<file path="src/rtl/fifo_arb_pkg.sv">
// Shared types and constants for the FIFO write arbiter.
package fifo_arb_pkg;

    localparam int PktCountW = 16;

    typedef enum logic {
        IDLE = 1'b0,
        XFER = 1'b1
    } state_t;

endpackage

</file>
<file path="src/rtl/fifo_write_arbiter_rr_picker.sv">
// Combinational round-robin picker: first valid requester above LastGrant, one-hot.
module rr_picker #(
    parameter  int NumReq = 4,
    localparam int IdxW   = $clog2(NumReq)
) (
    input  logic [NumReq-1:0] Valid,
    input  logic [IdxW-1:0]   LastGrant,
    output logic [NumReq-1:0] Pick
);

    logic [IdxW:0]       w_shamt;
    logic [NumReq-1:0]   w_rot;
    logic [NumReq-1:0]   w_rot_oh;

    // Rotate so the search start lands on bit 0, isolate the lowest set bit, rotate back.
    assign w_shamt  = {1'b0, LastGrant} + (IdxW+1)'(1);
    assign w_rot    = NumReq'({Valid, Valid} >> w_shamt);
    assign w_rot_oh = w_rot & (~w_rot + NumReq'(1));
    assign Pick     = NumReq'(({w_rot_oh, w_rot_oh} << w_shamt) >> NumReq);

endmodule

</file>
<file path="src/rtl/fifo_write_arbiter.sv">
// Packet-locked round-robin arbiter steering NumReq requesters into one FIFO write port.
// Optional FIFO_ARB_WATERMARK_EN: hold off new grants while FifoProgFull is high.
module fifo_write_arbiter
    import fifo_arb_pkg::*;
#(
    parameter int NumReq = 4,
    parameter int Width  = 8
) (
    input  logic                    Clk,
    input  logic                    ResetN,
    input  logic [NumReq-1:0]       ReqValid,
    input  logic [NumReq*Width-1:0] ReqData,
    input  logic [NumReq-1:0]       ReqLast,
    output logic [NumReq-1:0]       ReqReady,
    input  logic                    FifoFull,
    input  logic                    FifoProgFull,
    output logic                    FifoWrite,
    output logic [Width:0]          FifoDin,
    output logic [NumReq-1:0]       Grant,
    output logic [PktCountW-1:0]    PktCount
);

    localparam int IdxW = $clog2(NumReq);

    state_t               r_state, w_state_next;
    logic [NumReq-1:0]    r_grant, w_grant_next;
    logic [IdxW-1:0]      r_owner, w_owner_next;
    logic [IdxW-1:0]      r_last_grant, w_last_grant_next;
    logic [PktCountW-1:0] r_pkt_count, w_pkt_count_next;
    logic [NumReq-1:0]    w_pick;
    logic [IdxW-1:0]      w_pick_idx;
    logic [Width-1:0]     w_payload [NumReq];
    logic                 w_arb_ok;
    logic                 w_fire;

    generate
        for (genvar gi = 0; gi < NumReq; gi++) begin : g_slice
            assign w_payload[gi] = ReqData[gi*Width +: Width];
        end
    endgenerate

`ifdef FIFO_ARB_WATERMARK_EN
    assign w_arb_ok = ~FifoProgFull;
`else
    logic w_unused_prog_full;
    assign w_unused_prog_full = FifoProgFull;
    assign w_arb_ok           = 1'b1;
`endif

    rr_picker #(.NumReq(NumReq)) u_picker (
        .Valid     (ReqValid),
        .LastGrant (r_last_grant),
        .Pick      (w_pick)
    );

    always_comb begin
        w_pick_idx = '0;
        for (int i = 0; i < NumReq; i++) begin
            if (w_pick[i]) w_pick_idx = IdxW'(i);
        end
    end

    assign w_fire = (r_state == XFER) & ReqValid[r_owner] & ~FifoFull;

    always_comb begin
        w_state_next      = r_state;
        w_grant_next      = r_grant;
        w_owner_next      = r_owner;
        w_last_grant_next = r_last_grant;
        w_pkt_count_next  = r_pkt_count;
        ReqReady          = '0;
        FifoWrite         = 1'b0;
        FifoDin           = '0;
        case (r_state)
            IDLE: begin
                if ((|ReqValid) && w_arb_ok) begin
                    w_grant_next = w_pick;
                    w_owner_next = w_pick_idx;
                    w_state_next = XFER;
                end
            end
            XFER: begin
                ReqReady  = r_grant & {NumReq{~FifoFull}};
                FifoWrite = w_fire;
                FifoDin   = {ReqLast[r_owner], w_payload[r_owner]};
                // Ownership is released only on an accepted end-of-packet beat.
                if (w_fire && ReqLast[r_owner]) begin
                    w_last_grant_next = r_owner;
                    w_pkt_count_next  = r_pkt_count + PktCountW'(1);
                    w_grant_next      = '0;
                    w_state_next      = IDLE;
                end
            end
            default: w_state_next = IDLE;
        endcase
    end

    always_ff @(posedge Clk or negedge ResetN) begin
        if (!ResetN) begin
            r_state      <= IDLE;
            r_grant      <= '0;
            r_owner      <= '0;
            r_last_grant <= IdxW'(NumReq-1);
            r_pkt_count  <= '0;
        end else begin
            r_state      <= w_state_next;
            r_grant      <= w_grant_next;
            r_owner      <= w_owner_next;
            r_last_grant <= w_last_grant_next;
            r_pkt_count  <= w_pkt_count_next;
        end
    end

    assign Grant    = r_grant;
    assign PktCount = r_pkt_count;

endmodule

</file>
<file path="config.mk">
export PLATFORM = asap7
export DESIGN_NAME = fifo_write_arbiter
export DESIGN_NICKNAME = d
export VERILOG_FILES = /design/src/rtl/fifo_arb_pkg.sv /design/src/rtl/fifo_write_arbiter_rr_picker.sv /design/src/rtl/fifo_write_arbiter.sv
export SDC_FILE = /design/constraint.sdc
export NUM_CORES = 1
export LEC_CHECK = 0
export BUFFER_PORTS_ARGS = -buffer_cell BUFx2_ASAP7_75t_R
export CAP_MARGIN = 20
export CORE_ASPECT_RATIO = 1.25
export CORE_MARGIN = 0.75
export CORE_UTILIZATION = 50
export CORNER = BC
export CTS_CLUSTER_DIAMETER = 30
export DETAILED_ROUTE_END_ITERATION = 10
export GPL_ROUTABILITY_DRIVEN = 0
export PLACE_DENSITY = 0.8
export SLEW_MARGIN = 15
export SYNTH_ARGS = -nofsm -noshare
export SYNTH_HDL_FRONTEND = slang
export SYNTH_SLANG_ARGS = --single-unit
</file>
<file path="constraint.sdc">
# times in ps, capacitances in fF
create_clock -name Clk -period 450 [get_ports Clk]
set_input_delay 22.5 -clock Clk [delete_from_list [all_inputs] [get_ports Clk]]
set_output_delay 22.5 -clock Clk [all_outputs]
set_load 1 [all_outputs]
</file>
==> results of run 1 <==
[cells by family (layout without fill, tap and decap cells)]
family,Yosys count,count (layout),share of synthesized area (%)
xor+xnor,16,16,9.22
simple gates,83,83,27.3
flops,25,25,32.8
buf+inv,46,113,9.53
other cells,1,25,0.151
compound gates,58,58,21.1
[layer usage]
layer	share of wire [%]	wire length [um]
M2	31	184
M3	53	316
M4	6.9	41
M5	8.1	48
M6	0	0
M7	0	0
[state kept, by name, indices dropped and copies added, names as in the netlist]
register	count
Grant	4
PktCount	16
r_last_grant	2
r_owner	2
r_state	1
[worst paths after layout]
check / cells past startpoint / endpoint / slack [ps] / start
max in group asynchronous: 2 / r_last_grant[1] / 402 / ResetN
max reg2reg: 6 / PktCount[8] / 115 / r_owner[0]
min reg2reg: 1 / PktCount[0] / 45 / PktCount[0]
min in group Clk: 4 / Grant[0] / 10 / ReqValid[0]
max: 5 / FifoWrite / 94 / r_owner[0]
min: 2 / PktCount[4] / 0.7 / ResetN
[cell usage in the layout, fill, tap and decap left out, types with 4 or more instances in the layout]
cell type	n
NOR2x1	9
AND3x1	4
OR2x2	16
XNOR2x2	8
INVx1	32
TIEHIx1	25
DFFASRHQNx1	25
XNOR2x1	7
OR4x1	11
AOI21x1	4
OR3x1	9
OR5x1	5
BUFx2	80
OA21x2	6
AND2x2	20
NAND2x1	4
AO21x1	27
OA211x2	11
[stage by stage]
step	cells	instance area, sq um
after floorplan	253	30.0
after global placement	377	36.0
after detailed placement	377	36.0
after CTS	382	36.3
after global routing	382	36.3
final	382	36.3
[where the power goes]
group	switching [mW]	leakage, nW	internal, mW
Sequential	0.0466	2.90	0.108
Combinational	0.148	17.1	0.181
Clock	0.0274	0.196	0.0108
[cells in the mapped netlist, drive strengths merged]
library cell	n
INV	32
AO21	27
DFFASRHQN	25
AND2	21
OR2	16
XNOR2	15
BUF	14
OA211	11
OR4	11
NOR2	9
OR3	9
OA21	6
OR5	5
AND3	4
AOI21	4
NAND2	4
AOI22	3
OAI21	3
AND4	2
AND5	2
AO221	2
OAI22	2
TIEHI	1
XOR2	1
[final cells by class]
type / instances / area, sq um
repair buffers: 77 / 5.61
well taps: 62 / 1.81
clock inverters: 1 / 0.0875
inverters: 32 / 1.40
fillers: 348 / 20.1
multi-input cells: 157 / 16.7
flip-flops and latches: 25 / 9.48
clock buffers: 3 / 0.219
tie cells: 25 / 1.09
==> results.cfg, run 1 <==
[run_status]
status = complete, no violations

[placed_design]
hpwl_um = 469
io_buffers = 76
dp_slack_ps = 120

[critical_path]
startpoint_type = flip-flop
required_ps = 428
crit_chain = INVx1, AO21x1, AOI22x1, INVx1, BUFx2
worstSetupPathType = flip-flop to primary output
end_kind = primary output
crit_buf_inv = 3
slowest_stage = DFFASRHQNx1
crit_fanout = 23
cp.arrival_ps = 333
crit_path_frequent_cell = INVx1
critical_path.top_delay_family = buffers and inverters
slowest_delay_ps = 92

[timing]
finClkSkew_ps = 3.80
finalSetupTns_ps = 0
setup_viol = 0
max_freq_mhz = 2810
setup_ws_ps = 94.1
post-route-min-period_ps = 356
worst_pin_slew_ps = 112
rsz0062_at_grt = no
relSlewSlack_pct = 65.1
fin_crit_sh_pct = 79.1
slew_viol_final = 0
hold_viol = 0
hold_ws_ps = 0.715

[floorplanning]
coreArea_sq_um = 56.5
ios = 78
rows = 31
die_height_um = 10.0
dieArea_sq_um = 83.1
initial_utilization_pct = 51.2
die_x_um = 8.30

[drt]
drtPass1Iterations = 2
vias = 2377
drc = 0
final_antenna_net_count = 0
drtIter0Drc = 48
wire_per_inst_um = 1.55
vias_per_cell = 6.22
routed_wl_um = 591

[hold_path]
hold_class = input pin to async pin

[synth]
yosysTopAreaCell = DFFASRHQNx1
synthTopCellsByArea = DFFASRHQNx1 33%, AO21x1 8.2%, AND2x2 6.0%
synth.avg_cell_area_sq_um = 0.126
yosysWarnings = 1
synth_top_area_share_pct = 32.8
ys_ff_latch = 25
synth.distinct_cells = 29
seq_area_frac_synth_pct = 32.8
synthCells = 229
syn_area_sq_um = 28.9

[clocking]
ctsHtreeMaxLevel = 1
holdBufCountCts = 1
ctsResizeCount = 0
root_buffer = BUFx2
clockBufferDepth = 2
postCtsSetupBuffers = 0
cts_tree = done
cts_made_buffers = 3
clk_latency_ps = 38
clkTransAtPathRegs_ps = 33
clock-sinks = 25

[layout]
utilization_pct = 64.3
n_antenna_cell = 0
synthToLayoutAreaGrowth_pct = 25.7
final_nets = 365
drive_gt1_share_pct = 45.3

[power_and_ir_drop]
peakVddDrop_uv = 2590
p_total_mw = 0.522
p_leak_nw = 20.2
p_per_area_nw_per_um2 = 14400

[global_route]
grtUsageTotal_pct = 8.90
use_m3_pct = 19.4
grt_remaining_overflow = 0
m2_usage_pct = 17.6
gr-usage-m4_pct = 1.37
first_global_vias = 2313
grt_start_max_net_pins = 26
grt_first_pass_wirelength_um = 955
grt_busiest_layer = M3

[flow_run]
drv_cap = 0
No activity file was read; power rests on OpenSTA's default activity.
==> run 2: changes to the inputs <==
clock period = 340 ps   (was 450 ps; I/O delays follow)
==> run 2 against run 1 <==
Via count is 0.80% higher. Sequential power is 21% higher. Worst hold slack gained 5.4 ps. Final area up 1.5%. Flip-flop and latch count unchanged. Critical path depth unchanged. Count of clock-buffer cells in the layout up 1. Clock power grew 75%. Core utilization increased by 0.98 points. Clock skew grew 0.24 ps.
==> results.cfg, run 2 (synthesis results as in run 1) <==
[drt]
routed_wl_um = 602
wl_m4_um = 42
final_antenna_net_count = 0
drtIter0Drc = 52
wl_m2_um = 189
wl_m3_um = 320
drc = 0
vias_per_cell = 6.19
vias = 2396
wire_per_inst_um = 1.56
drtPass1Iterations = 4

[critical_path]
reg2regPathDepth = 6
end_kind = primary output
required_ps = 323
crit_path_end = FifoWrite
r2r_start = r_state
r2r-end = PktCount[8]
r2r_slack_ps = 82
cp.arrival_ps = 247
cp-startpoint = r_state
crit_fanout = 11
startpoint_type = flip-flop
worstSetupPathType = flip-flop to primary output

[clocking]
clock-sinks = 25
root_buffer = BUFx2
ctsHtreeMaxLevel = 1
clockBufferDepth = 2
cts_tree = done
cts_made_buffers = 3
clk_latency_ps = 38
ctsResizeCount = 0
clkTransAtPathRegs_ps = 32

[layout]
final_cell_mix = 82 x BUFx2, 32 x INVx1, 27 x AO21x1
multi_input_area_sq_um = 16.7
regArea_sq_um = 9.48
nFillCells = 357
n_antenna_cell = 0
mostFrequentLayoutCell = BUFx2
drive_gt1_share_pct = 46.2
synthToLayoutAreaGrowth_pct = 27.6
largest_reg_flops = 16
final_nets = 370

[floorplanning]
die_height_um = 10.0
initial_utilization_pct = 51.2
coreArea_sq_um = 56.5
dieArea_sq_um = 83.1
ios = 78
die_x_um = 8.30
rows = 31

[placed_design]
hpwl_um = 473
io_buffers = 76

[timing]
worst_pin_slew_ps = 80.4
finClkSkew_ps = 4.04
post-route-min-period_ps = 264
hold_viol = 0
max_freq_mhz = 3790
rsz0062_at_grt = no
relSlewSlack_pct = 74.9
finalSetupTns_ps = 0
hold_ws_ps = 6.16
slew_viol_final = 0
fin_crit_sh_pct = 77.6
setup_viol = 0

[global_route]
grt_first_pass_wirelength_um = 975
gr-usage-m4_pct = 1.53
m2_usage_pct = 17.0
use_m3_pct = 20.6
first_global_vias = 2415
grt_start_max_net_pins = 24
grt_remaining_overflow = 0
grt_busiest_layer = M3
grtUsageTotal_pct = 9.07

[run_status]
status = complete, no violations

[power_and_ir_drop]
p_per_area_nw_per_um2 = 19300
peakVddDrop_uv = 4120
p_leak_nw = 20.6

[flow_run]
drv_cap = 0

[hold_path]
hold_class = input pin to flip-flop
[run 2: cell types whose count changed in the layout (fill, tap and decap cells not counted), sizes merged]
| cell | change |
|---|---|
| BUF | +6 |
| INV | -1 |
[run 2: cell type report]
class / count / area share, %
Inverter: 32 / 3.79
Sequential cell: 25 / 25.7
Tap cell: 62 / 4.90
Tie cell: 25 / 2.96
Clock buffer: 4 / 1.22
Multi-Input combinational cell: 157 / 45.1
Timing Repair Buffer: 82 / 16.3
[run 2: per-stage QoR]
step / instance area, sq um / util (%) / setup slack, ps / std cells / total power [mW]
final: 36.9 / 65.3 / 76.0 / 387 / 0.714
after detailed placement: 36.2 / 64.1 / 92.9 / 380 / 0.650
after global routing: 36.9 / 65.3 / 69.9 / 387 / 0.741
after global placement: 36.2 / 64.1 / 94.7 / 380 / 0.646
after CTS: 36.9 / 65.3 / 78.9 / 387 / 0.716
after floorplan: 30.0 / - / 147 / 253 / 0.574
[run 2: layer usage]
layer	share of wire (%)	up-vias
M7	0	-
M6	0	0
M5	8.3	0
M4	7.0	62
M3	53	145
M2	31	1257
M1	-	932
[run 2: worst min path at each step]
stage | start | end | slack [ps] | cells past startpoint
after floorplan | ResetN | r_last_grant[0] | -9 | 0
after global placement | ResetN | PktCount[4] | 32 | 1
after detailed placement | ResetN | PktCount[9] | 32 | 1
after CTS | ReqValid[0] | Grant[0] | 6 | 4
after global routing | ReqValid[0] | Grant[0] | 7 | 4
final | ReqValid[0] | Grant[0] | 6 | 4
[run 2: report_power, final]
part	internal, mW	switching, mW	total, mW
clock network	0.0321	0.0346	0.0667
logic	0.246	0.215	0.461
registers	0.142	0.0439	0.186
[run 2: timing repair]
item	4_1_cts	5_1_grt
setup buffers	0	0
hold buffers	3	0
hold endpoints to repair	23	0
[run 2: worst max-delay path: stages, from the launching register on]
cell and delay, ps:
DFFASRHQNx1 61, OR2x2 32, NOR2x1 11, AOI22x1 32
INVx1 41, BUFx2 26
